File: src/rtl/uart_sim_pkg.sv
// Shared types and elaboration-time helpers for the simulation UART receiver.
package uart_sim_pkg;

    // Receiver FSM states; IDLE is the reset encoding.
    typedef enum logic [2:0] {
        IDLE  = 3'd0,
        START = 3'd1,
        DATA  = 3'd2,
        STOP  = 3'd3,
        BREAK = 3'd4
    } rx_state_t;

    localparam int DATA_BITS = 8;

    // Ceiling log2, never below 1 so that derived vector widths stay legal.
    function automatic int clog2(input int value);
        int result;
        result = 1;
        for (int i = 0; i < 31; i++) begin
            if ((1 << i) < value) begin
                result = i + 1;
            end
        end
        return result;
    endfunction

    // Whole clocks per bit; the fractional part is dropped.
    function automatic int calc_clks_per_bit(input int clk_freq, input int baud);
        return clk_freq / baud;
    endfunction

endpackage

File: src/rtl/uart_rx_fifo.sv
// Synchronous first-word-fall-through FIFO for received bytes.
// dout always shows the oldest entry and reads as zero while empty.
module uart_rx_fifo
    import uart_sim_pkg::*;
#(
    parameter int DEPTH = 16,
    parameter int WIDTH = 8
) (
    input  logic             clk,
    input  logic             rst_n,
    input  logic             push,
    input  logic [WIDTH-1:0] din,
    input  logic             pop,
    output logic [WIDTH-1:0] dout,
    output logic             empty,
    output logic             full
);

    localparam int AW = clog2(DEPTH);

    logic [WIDTH-1:0] mem [DEPTH];
    logic [AW:0]      wr_ptr;
    logic [AW:0]      rd_ptr;
    logic             do_push;
    logic             do_pop;

    // Pointers carry one extra wrap bit: equal pointers mean empty, equal
    // index with differing wrap bit means full.
    assign empty   = (wr_ptr == rd_ptr);
    assign full    = (wr_ptr[AW] != rd_ptr[AW]) &&
                     (wr_ptr[AW-1:0] == rd_ptr[AW-1:0]);
    assign do_pop  = pop && !empty;
    // A pop in the same cycle frees the slot the push needs, so a full FIFO
    // still accepts a byte when it is also being read.
    assign do_push = push && (!full || do_pop);
    assign dout    = empty ? '0 : mem[rd_ptr[AW-1:0]];

    // Advance read and write pointers on accepted operations.
    always_ff @(posedge clk or negedge rst_n) begin
        if (!rst_n) begin
            wr_ptr <= '0;
            rd_ptr <= '0;
        end else begin
            if (do_push) begin
                wr_ptr <= wr_ptr + (AW+1)'(1);
            end
            if (do_pop) begin
                rd_ptr <= rd_ptr + (AW+1)'(1);
            end
        end
    end

    // Storage array; contents are only visible through dout when non-empty.
    always_ff @(posedge clk) begin
        if (do_push) begin
            mem[wr_ptr[AW-1:0]] <= din;
        end
    end

endmodule

File: src/rtl/uart_rx_monitor.sv
// UART 8N1 receiver: two-flop synchronizer, down-counting baud timer,
// start/data/stop/break FSM and a byte FIFO with a valid/ready port.
//
// Consumer handshake: valid is high whenever a byte is queued and data holds
// the oldest byte; the byte is consumed on a rising clk edge where
// valid && ready. ready while valid is low does nothing, and data/valid do
// not depend combinationally on ready.
module uart_rx_monitor
    import uart_sim_pkg::*;
#(
    parameter int CLK_FREQ     = 100000000,
    parameter int BAUD         = 115200,
    parameter int CLKS_PER_BIT = calc_clks_per_bit(CLK_FREQ, BAUD),
    parameter int FIFO_DEPTH   = 16
) (
    input  logic       clk,
    input  logic       rst_n,
    input  logic       rx,
    output logic [7:0] data,
    output logic       valid,
    input  logic       ready,
    output logic       frame_err,
    output logic       overflow,
    output logic       busy
);

    localparam int            CW        = clog2(CLKS_PER_BIT);
    // Half a bit from the detected falling edge lands on the start-bit centre.
    localparam logic [CW-1:0] HALF_LOAD = CW'(CLKS_PER_BIT / 2 - 1);
    localparam logic [CW-1:0] FULL_LOAD = CW'(CLKS_PER_BIT - 1);

    logic                 rx_meta;
    logic                 rx_s;
    rx_state_t            state;
    rx_state_t            state_next;
    logic [CW-1:0]        baud_cnt;
    logic [CW-1:0]        baud_cnt_next;
    logic [2:0]           bit_cnt;
    logic [2:0]           bit_cnt_next;
    logic [DATA_BITS-1:0] shift_reg;
    logic [DATA_BITS-1:0] shift_next;
    logic                 tick;
    logic                 push_byte;
    logic                 frame_err_set;
    logic                 fifo_empty;
    logic                 fifo_full;
    logic                 pop;

    assign tick  = (baud_cnt == '0);
    assign valid = !fifo_empty;
    assign pop   = valid && ready;

    // Two-flop synchronizer; resets to the idle line level.
    always_ff @(posedge clk or negedge rst_n) begin
        if (!rst_n) begin
            rx_meta <= 1'b1;
            rx_s    <= 1'b1;
        end else begin
            rx_meta <= rx;
            rx_s    <= rx_meta;
        end
    end

    // FSM state register.
    always_ff @(posedge clk or negedge rst_n) begin
        if (!rst_n) begin
            state <= IDLE;
        end else begin
            state <= state_next;
        end
    end

    // Baud timer, bit counter and shift register.
    always_ff @(posedge clk or negedge rst_n) begin
        if (!rst_n) begin
            baud_cnt  <= '0;
            bit_cnt   <= '0;
            shift_reg <= '0;
        end else begin
            baud_cnt  <= baud_cnt_next;
            bit_cnt   <= bit_cnt_next;
            shift_reg <= shift_next;
        end
    end

    // Next state and datapath updates; every sample happens on a tick.
    always_comb begin
        state_next    = state;
        baud_cnt_next = tick ? FULL_LOAD : baud_cnt - CW'(1);
        bit_cnt_next  = bit_cnt;
        shift_next    = shift_reg;
        unique case (state)
            IDLE: begin
                if (!rx_s) begin
                    state_next    = START;
                    baud_cnt_next = HALF_LOAD;
                end
            end
            START: begin
                if (tick) begin
                    if (rx_s) begin
                        // Line was high again at the start-bit centre: a glitch.
                        state_next = IDLE;
                    end else begin
                        state_next    = DATA;
                        bit_cnt_next  = '0;
                        baud_cnt_next = FULL_LOAD;
                    end
                end
            end
            DATA: begin
                if (tick) begin
                    // LSB arrives first, so shift in from the top.
                    shift_next    = {rx_s, shift_reg[DATA_BITS-1:1]};
                    baud_cnt_next = FULL_LOAD;
                    if (bit_cnt == 3'd7) begin
                        state_next = STOP;
                    end else begin
                        bit_cnt_next = bit_cnt + 3'd1;
                    end
                end
            end
            STOP: begin
                if (tick) begin
                    state_next = rx_s ? IDLE : BREAK;
                end
            end
            BREAK: begin
                // Hold here until the line returns high so a long break
                // produces a single framing error.
                if (rx_s) begin
                    state_next = IDLE;
                end
            end
            default: begin
                state_next = IDLE;
            end
        endcase
    end

    // FSM outputs: byte push, framing-error request and busy flag.
    always_comb begin
        push_byte     = (state == STOP) && tick && rx_s;
        frame_err_set = (state == STOP) && tick && !rx_s;
        busy          = (state != IDLE);
    end

    // Status flags: one-cycle framing-error pulse and sticky overflow.
    always_ff @(posedge clk or negedge rst_n) begin
        if (!rst_n) begin
            frame_err <= 1'b0;
            overflow  <= 1'b0;
        end else begin
            frame_err <= frame_err_set;
            if (push_byte && fifo_full && !pop) begin
                overflow <= 1'b1;
            end
        end
    end

    uart_rx_fifo #(
        .DEPTH (FIFO_DEPTH),
        .WIDTH (DATA_BITS)
    ) u_fifo (
        .clk   (clk),
        .rst_n (rst_n),
        .push  (push_byte),
        .din   (shift_reg),
        .pop   (pop),
        .dout  (data),
        .empty (fifo_empty),
        .full  (fifo_full)
    );

endmodule
File: config.mk
export PLATFORM = asap7
export DESIGN_NAME = uart_rx_monitor
export DESIGN_NICKNAME = d
export VERILOG_FILES = /design/src/rtl/uart_sim_pkg.sv /design/src/rtl/uart_rx_fifo.sv /design/src/rtl/uart_rx_monitor.sv
export SDC_FILE = /design/constraint.sdc
export NUM_CORES = 1
export LEC_CHECK = 0
export ABC_AREA = 1
export BUFFER_PORTS_ARGS = -buffer_cell BUFx2_ASAP7_75t_R
export CELL_PAD_IN_SITES_DETAIL_PLACEMENT = 1
export CELL_PAD_IN_SITES_GLOBAL_PLACEMENT = 1
export CORE_ASPECT_RATIO = 1.2
export CORE_MARGIN = 1
export CORE_UTILIZATION = 27
export CORNER = TC
export DETAILED_ROUTE_END_ITERATION = 8
export PLACE_DENSITY_LB_ADDON = 0.1
export SLEW_MARGIN = 10
export SYNTH_ARGS = -nofsm -noshare
export SYNTH_HDL_FRONTEND = slang
export SYNTH_SLANG_ARGS = --single-unit
File: constraint.sdc
# times in ps, capacitances in fF
create_clock -name clk -period 960 [get_ports clk]
set_clock_uncertainty 10 [all_clocks]
set_input_delay 192 -clock clk [delete_from_list [all_inputs] [get_ports clk]]
set_output_delay 192 -clock clk [all_outputs]
set_load 2 [all_outputs]
==> results of run 1 <==
-- cell type report --
type / instances / area, um2
inverters: 170 / 7.57
tie cells: 38 / 1.66
fillers: 2737 / 366
clock inverters: 3 / 0.262
clock buffers: 28 / 7.28
multi-input cells: 704 / 75.3
well taps: 184 / 5.37
flip-flops and latches: 166 / 51.7
repair buffers: 20 / 1.65
-- critical path, delay by kind of cell, from the launching register on --
| kind | cells | cell delay, ps |
|---|---|---|
| buffers and inverters | 2 | 178 |
| DFF | 1 | 153 |
| AOI/OAI and AO/OA | 3 | 74 |
-- worst min path at each step --
stage | depth (start not counted) | to | slack [ps] | start
2_1_floorplan | 1 | rx_s$_DFF_PN1_ | 37 | rx_meta$_DFF_PN1_
3_3_place_gp | 1 | rx_s$_DFF_PN1_ | 37 | rx_meta$_DFF_PN1_
3_5_place_dp | 1 | rx_s$_DFF_PN1_ | 38 | rx_meta$_DFF_PN1_
4_1_cts | 1 | rx_s$_DFF_PN1_ | 33 | rx_meta$_DFF_PN1_
5_1_grt | 1 | rx_s$_DFF_PN1_ | 32 | rx_meta$_DFF_PN1_
6_report | 1 | rx_s$_DFF_PN1_ | 30 | rx_meta$_DFF_PN1_
-- power by group --
part	switching [mW]	internal [mW]	leakage, nW	total [mW]
registers	0.0169	0.195	34.0	0.212
clock network	0.0930	0.159	11.5	0.252
logic	0.115	0.0632	85.9	0.178
-- routing by layer --
layer	up-vias	wire length, um	track usage (%)
M1	3459	-	-
M4	24	112	1.96
M6	0	0	0
M2	5088	1690	18.0
M7	-	0	0
M5	0	44	1.57
M3	149	1750	14.3
-- logic make-up (layout without fill, tap and decap cells) --
| family | after synthesis | in the layout |
|---|---|---|
| flops | 166 | 166 |
| xor+xnor | 13 | 13 |
| buf+inv | 235 | 221 |
| compound gates | 320 | 320 |
| other cells | 1 | 38 |
| simple gates | 371 | 371 |
-- layout by cell type, fill, tap and decap left out, types with 2 or more instances in the layout --
master / n
AOI21x1: 175
NOR2x1: 288
BUFx10: 3
NAND2x2: 3
NAND3x1: 5
DFFHQNx1: 128
XOR2x2: 11
OAI21x1: 52
AOI22x1: 32
BUFx4f: 4
BUFx24: 2
BUFx3: 4
NAND2x1: 25
BUFx16f: 16
OR3x1: 3
NAND3x2: 13
AND3x1: 19
TIEHIx1: 38
OA211x2: 2
NOR2x2: 10
OA21x2: 28
INVx3: 2
INVx2: 9
INVx1: 161
BUFx2: 18
AND2x2: 4
AO21x1: 30
DFFASRHQNx1: 38
-- metrics by stage --
stage | instances | util (%) | cell area (um2) | power, mW | hold slack, ps
4_1_cts | 1313 | 29.2 | 151 | 0.652 | 32.6
3_5_place_dp | 1282 | 27.7 | 143 | 0.400 | 38.0
3_3_place_gp | 1282 | 27.7 | 143 | 0.400 | 37.2
2_1_floorplan | 1143 | - | 143 | 0.366 | 36.6
6_report | 1313 | 29.2 | 151 | 0.642 | 30.5
5_1_grt | 1313 | 29.2 | 151 | 0.666 | 32.0
==> results.md, run 1 <==
* Status: completed
* Drc violations at 0
* Most used cell along the critical path: AOI21x1
* Routed Wire Length at 3.60 mm
* Pleak at 131 nW
* Worst skew pair latency at 84 ps
* Post-synthesis async set-or-reset flop share at 22.9%
* Largest register FFs at 128
* CTS Buffer Depth at 2
* CP Capture Type: output pin
* Top_reg_cell synth: DFFHQNx1
* Die area at 618 um2
* Worst setup path class: register to output pin
* DR WL/cell at 2.74 um
* Top cell type's share of synthesized area at 26.5%
* Yosys warns at 1
* Final Hold Vio Count at 0
* Vias per cell at 6.64
* Post-CTS setup buffer count at 0
* FF-to-FF End: u_fifo.rd_ptr[4]$_DFFE_PN0P_
* # clock sinks at 166
* Buffers on Ports at 15
* Critical Path Fanout Max at 18
* Dpl hpwl at 2.40 mm
* Largest family of logic cells by synthesized area: compound AO/OA/AOI/OAI gates
* Required time of the critical path at 758 ps
* Critical Path End: data[5]
* Synth cell count leaders: 288 x NOR2x1, 175 x AOI21x1, 161 x INVx1
* Share of layout cells above drive strength 1 at 11.8%
* Synthesized area per cell at 0.127 um2
* Largest net degree at the start of global routing at 136
* CP startpoint: u_fifo.rd_ptr[2]$_DFFE_PN0P_
* Post-Synthesis Cells at 1106
* RR Startpoint: u_fifo.rd_ptr[2]$_DFFE_PN0P_
* Top-count cell post-synth: NOR2x1
* Syn Std Cell Area at 141 um2
* Grt ovf at 0
* Worst IR Drop VDD at 1670 uV
* CTS tree: built
* Max_cap viols at 0
* Final setup viols at 0
* Unrepaired setup endpoints after global routing: no
* Area growth syn-to-layout at 6.99%
* CP max stage cell: DFFASRHQNx1
* Chip Height at 27.0 um
* Worst Tran Pin Value at 253 ps
* Seq/Total Area, Yosys at 36.7%
* Placeable Area at 516 um2
* Hold_buf cts at 0
* Delay of the slowest cell on the worst path at 153 ps
* Worst min-delay path class: register to register
* #FFs+latches synth at 166
* Startpoint type of the worst setup path: register
* Power Dens Cells at 4260 nW/um2
* Initial DRC count at 116
* Root buf cell: BUFx8
* I/O Pins at 16
* Minimum setup slack after placement at 351 ps
* FF-to-FF path depth at 6
* Drt pass-1 iters at 3
* Rows at 92
* Final min period at 692 ps
* N_diodes at 0
* Die Wd at 22.9 um
* Largest cells by area after synthesis: DFFHQNx1 26%, NOR2x1 18%, AOI21x1 14%, DFFASRHQNx1 10%, INVx1 5.0%
* Cell taking the most area after synthesis: DFFHQNx1
* Number of distinct library cells after synthesis at 31
* Final period util at 72.1%
* Post-synthesis xor/xnor area fraction at 1.49%
* Via count at 8720
* Complex-gate fraction of the synthesized area at 26.2%
* Adder-cell share of the synthesized area at 0%
* Arr. time, crit path at 490 ps
* Simple-gate share of the synthesized area at 25.7%
* Setup_tns at 0 ps
* Gates resized, CTS repair at 0
* R2R setup slack at 448 ps
* Gr usage total at 7.35%
* Htree depth at 4
* First-pass GRT wire length at 5.32 mm
* Nets at 1121
* Max_slew headroom at 20.9%
* Max Clk Rate at 1.45 GHz
* Vias in the first global route at 8195
* CP Cell Sequence: INVx1 -> AOI21x1 -> OAI21x1 -> AOI21x1 -> BUFx2
* Initial core utilization at 27.3%
* Final max-slew violation count at 0
* Final GP Congestion at 0.540
* Cts bufs inserted at 17
* Slack of the critical path at 268 ps
* Clock-pin slew on the worst setup and hold paths at 16 ps
* Final ANT Viol Nets at 0
(Power assumes the default switching activity.)
==> run 2, diff against run 1 <==
- clock period: 960 -> 710 ps (I/O delays scaled with it)
==> results.md, run 2 (same netlist as run 1, synthesis figures left out) <==
* Max_cap viols at 0 (unchanged)
* N_diodes at 0 (unchanged)
* Final max-slew violation count at 0 (unchanged)
* Placed Instance Area at 144 um2 (+0.41%)
* Final GP Congestion at 0.543 (+0.48%)
* Worst skew pair latency at 84 ps (about the same)
* Final setup viols at 0 (unchanged)
* FF-to-FF End: u_fifo.mem[11][3]$_DFFE_PP_
* Via count at 8775 (+0.63%)
* R2R setup slack at 200 ps (-248 ps)
* Max_slew headroom at 20.8% (-0.13 points)
* Htree depth at 4 (unchanged)
* Status: completed
* Final instance area at 151 um2 (+0.12%)
* CTS tree: built
* Worst setup path class: register to output pin
* Rows at 92 (unchanged)
* Slack of the critical path at 112 ps (-157 ps)
* Share of layout cells above drive strength 1 at 12.3% (+0.54 points)
* DR WL/cell at 2.64 um (-3.7%)
* Startpoint type of the worst setup path: register
* Delay of the slowest cell on the worst path at 97 ps (-55 ps)
* Vias in the first global route at 8261 (+0.81%)
* Clock-pin slew on the worst setup and hold paths at 13 ps (-2 ps)
* First-pass GRT wire length at 5.17 mm (-2.8%)
* CP Capture Type: output pin
* Final Hold Vio Count at 0 (unchanged)
* Largest net degree at the start of global routing at 63 (-54%)
* # clock sinks at 166 (unchanged)
* Worst IR Drop VDD at 2060 uV (+23%)
* I/O Pins at 16 (unchanged)
* Worst Tran Pin Value at 253 ps (+0.421 ps)
* Fill cells at 2774 (+1.4%)
* Final period util at 84.3%
* Arr. time, crit path at 446 ps (-43 ps)
* Root buf cell: BUFx8
* Post-CTS setup buffer count at 0 (unchanged)
* Required time of the critical path at 558 ps (-200 ps)
* Critical Path End: data[6]
* Placeable Area at 516 um2 (unchanged)
* Drt pass-1 iters at 3 (unchanged)
* Final ANT Viol Nets at 0 (unchanged)
* Final Util at 29.2% (+0.034 points)
* Max Clk Rate at 1.67 GHz
* CP Cell Sequence: NOR2x1 -> BUFx3 -> AOI22x1 -> AOI21x1 -> OAI21x1 -> AOI21x1 -> BUFx2
* Minimum setup slack after placement at 208 ps (-143 ps)
* Worst min-delay path class: register to register
* CP startpoint: u_fifo.rd_ptr[0]$_DFFE_PN0P_
* Grt ovf at 0 (unchanged)
* CP max stage cell: DFFASRHQNx1
* Drc violations at 0 (unchanged)
* Unrepaired setup endpoints after global routing: no
* Worst Hold Depth at 1 (unchanged)
* Pleak at 132 nW (+0.19%)
* FF-to-FF path depth at 9 (+3)
* Most used cell along the critical path: AOI21x1
* Area growth syn-to-layout at 7.12%
* Die Wd at 22.9 um (unchanged)
* Hold_buf cts at 0 (unchanged)
* Setup_tns at 0 ps (unchanged)
* Largest register FFs at 128 (unchanged)
* Final min period at 598 ps
* Dpl hpwl at 2.34 mm (-2.5%)
* Initial core utilization at 27.3% (unchanged)
* Power Dens Cells at 5650 nW/um2 (+33%)
* Initial DRC count at 89 (-23%)
* RR Startpoint: u_fifo.rd_ptr[0]$_DFFE_PN0P_
* Gr usage total at 7.11% (-0.25 points)
* CTS Buffer Depth at 2 (unchanged)
* Most frequent cells in the layout: 288 x NOR2x1, 175 x AOI21x1, 161 x INVx1
* Critical Path Fanout Max at 30 (+12)
* Die area at 618 um2 (unchanged)
* Vias per cell at 6.65 (about the same)
* Chip Height at 27.0 um (unchanged)
* Buffers on Ports at 15 (unchanged)
* Nets at 1127 (+0.54%)
* Gates resized, CTS repair at 0 (unchanged)
* Routed Wire Length at 3.48 mm (-3.1%)
* Cts bufs inserted at 17 (unchanged)
* Most common cell after layout, fill and taps aside: NOR2x1
==> run 2: cell count changes in the layout (fill, tap and decap cells not counted) <==
cell	previous run	this run
BUFx6f	0	1
BUFx2	18	16
BUFx4f	4	3
INVx5	0	2
BUFx10	3	2
BUFx24	2	1
BUFx3	4	9
INVx3	2	6
==> run 2: cell type report <==
type	count	area, um2	share of cell area, %
multi-input cells	704	75.3	49.9
flip-flops and latches	166	51.7	34.3
inverters	170	7.57	5.01
clock buffers	23	6.37	4.22
well taps	184	5.37	3.55
repair buffers	26	2.23	1.48
tie cells	38	1.66	1.10
clock inverters	9	0.758	0.502
==> run 2: worst min-delay path by stage <==
stage                           start              to
finish              rx_meta$_DFF_PN1_  rx_s$_DFF_PN1_
global route        rx_meta$_DFF_PN1_  rx_s$_DFF_PN1_
CTS                 rx_meta$_DFF_PN1_  rx_s$_DFF_PN1_
detailed placement  rx_meta$_DFF_PN1_  rx_s$_DFF_PN1_
global placement    rx_meta$_DFF_PN1_  rx_s$_DFF_PN1_
floorplan           rx_meta$_DFF_PN1_  rx_s$_DFF_PN1_
==> run 2: per-layer routing <==
metal	GRT usage, %	part of all wire (%)	wire length, um	vias up
M1	-	-	-	3470
M3	14.4	50	1740	151
M5	1.61	1.3	45	0
M2	16.6	46	1600	5126
M7	0	0	0	-
M6	0	0	0	0
M4	1.80	2.8	97	28
==> run 2: worst max-delay path, delay by kind of cell (launching register included) <==
| family | cells | cell delay [ps] |
|---|---|---|
| buf+inv | 2 | 91 |
| compound gates | 4 | 90 |
| simple gates | 1 | 51 |
| flops | 1 | 97 |
==> run 2: per-stage QoR <==
stage / hold slack [ps] / cells / power, mW
after floorplan: 36.6 / 1143 / 0.495
after global placement: 37.5 / 1288 / 0.544
after detailed placement: 37.7 / 1288 / 0.544
after CTS: 32.1 / 1320 / 0.867
after global routing: 36.1 / 1320 / 0.887
final: 32.3 / 1320 / 0.854
==> run 2: where the power goes <==
part / leakage [nW] / internal (mW) / switching [mW]
registers: 34.0 / 0.264 / 0.00639
logic: 86.8 / 0.0869 / 0.174
clock network: 10.8 / 0.194 / 0.129
total: 132 / 0.545 / 0.309
==> run 3, diff against run 2 <==
- clock period: 710 -> 540 ps (I/O delays scaled with it)
==> results.md, run 3 (same netlist as run 1, synthesis figures left out) <==
* Status: completed
* Post-CTS setup buffer count at 0 (unchanged)
* N_diodes at 0 (unchanged)
* Arr. time, crit path at 396 ps (-50 ps)
* FF-to-FF path depth at 10 (+1)
* Worst Tran Pin Value at 193 ps (-60.3 ps)
* Worst IR Drop VDD at 2660 uV (+29%)
* Vias per cell at 6.63 (-0.30%)
* Die area at 618 um2 (unchanged)
* Gates resized, CTS repair at 0 (unchanged)
* Share of layout cells above drive strength 1 at 12.6% (+0.31 points)
* Initial DRC count at 121 (+36%)
* Drc violations at 0 (unchanged)
* Area growth syn-to-layout at 8.38%
* Pleak at 136 nW (+3.1%)
* Grt ovf at 0 (unchanged)
* DP Cell Count at 1291 (+0.23%)
* Hold_buf cts at 0 (unchanged)
* Critical Path End: data[4]
* Final max-slew violation count at 0 (unchanged)
* Final setup viols at 0 (unchanged)
* R2R setup slack at 114 ps (-87 ps)
* Max_slew headroom at 39.6% (+19 points)
* Most common cell after layout, fill and taps aside: NOR2x1
* Setup_tns at 0 ps (unchanged)
* Vias in the first global route at 8337 (+0.92%)
* RR Startpoint: u_fifo.rd_ptr[1]$_DFFE_PN0P_
* DR WL/cell at 2.69 um (+1.8%)
* FF-to-FF End: u_fifo.mem[10][1]$_DFFE_PP_
* Nets at 1131 (+0.35%)
* Largest net degree at the start of global routing at 136 (+120%)
* Max Clk Rate at 1.94 GHz
* Htree depth at 4 (unchanged)
* CP startpoint: u_fifo.rd_ptr[1]$_DFFE_PN0P_
* Worst setup path class: register to output pin
* Drt pass-1 iters at 3 (unchanged)
* Startpoint type of the worst setup path: register
* Max_cap viols at 0 (unchanged)
* Dpl hpwl at 2.39 mm (+2.1%)
* Clock-pin slew on the worst setup and hold paths at 14 ps (about the same)
* Final period util at 95.2%
* Rows at 92 (unchanged)
* Most frequent cells in the layout: 288 x NOR2x1, 175 x AOI21x1, 161 x INVx1
* Final min period at 514 ps
* Worst min-delay path class: primary input to register
* Cts bufs inserted at 17 (unchanged)
* Placeable Area at 516 um2 (unchanged)
* Final GP Congestion at 0.548 (+0.92%)
* Unrepaired setup endpoints after global routing: no
* Via count at 8775 (unchanged)
* CTS Buffer Depth at 2 (unchanged)
* CP Capture Type: output pin
* # clock sinks at 166 (unchanged)
* Initial core utilization at 27.3% (unchanged)
* Worst skew pair latency at 83 ps (about the same)
* Finished Layout Cells at 1324 (+0.30%)
* First-pass GRT wire length at 5.27 mm (+2.1%)
* CTS tree: built
* Critical Path Fanout Max at 10 (-67%)
* Die Wd at 22.9 um (unchanged)
* Required time of the critical path at 422 ps (-136 ps)
* I/O Pins at 16 (unchanged)
* Root buf cell: BUFx8
* Final Hold Vio Count at 0 (unchanged)
* Power Dens Cells at 7590 nW/um2 (+34%)
* Largest register FFs at 128 (unchanged)
* Gr usage total at 7.25% (+0.15 points)
* Buffers on Ports at 15 (unchanged)
* Routed Wire Length at 3.56 mm (+2.1%)
* Final ANT Viol Nets at 0 (unchanged)
* Chip Height at 27.0 um (unchanged)
## run 3: cell count changes in the layout (fill, tap and decap cells not counted), sizes merged
cell | previous run | this run
INV | 179 | 177
BUF | 49 | 55
## run 3: report_power, final
part,internal [mW],switching (mW),leakage (nW)
Clock,0.298,0.168,12.3
Combinational,0.117,0.222,89.4
Sequential,0.347,0.00849,34.0
## run 3: worst min-delay path by stage
stage,start,cells past startpoint,to
floorplan,rx_meta$_DFF_PN1_,1,rx_s$_DFF_PN1_
global placement,rx_meta$_DFF_PN1_,1,rx_s$_DFF_PN1_
detailed placement,rx_meta$_DFF_PN1_,1,rx_s$_DFF_PN1_
CTS,rx,1,rx_meta$_DFF_PN1_
global route,rx,1,rx_meta$_DFF_PN1_
finish,rx,1,rx_meta$_DFF_PN1_
## run 3: per-stage QoR
stage                     setup slack, ps  area [um2]  utilization [%]  hold slack (ps)  power, mW
after floorplan                       165         143                -             36.6      0.650
after global routing                 5.25         153             29.6             6.89       1.20
after global placement                112         144             28.0             36.9      0.711
final                                25.7         153             29.6             16.8       1.16
after detailed placement              113         144             28.0             37.5      0.710
after CTS                            20.0         152             29.5             9.38       1.18
## run 3: cell type report
cell class	count	area, um2
multi-input cells	704	75.3
inverters	170	7.57
well taps	184	5.37
clock inverters	7	0.554
tie cells	38	1.66
fillers	2741	364
flip-flops and latches	166	51.7
repair buffers	30	3.16
clock buffers	25	7.42
## run 3: routing by layer
layer,routed length [um],track usage (%)
M7,0,0
M6,0,0
M5,40,1.40
M4,134,2.31
M3,1820,14.9
M2,1560,16.6
## run 3: critical path: stages (launching register included)
cell and delay (ps):
DFFASRHQNx1 94, BUFx3 44, XOR2x2 41, NOR2x2 18, NAND2x2 22, NOR2x2 34, AOI21x1 26, BUFx2 27
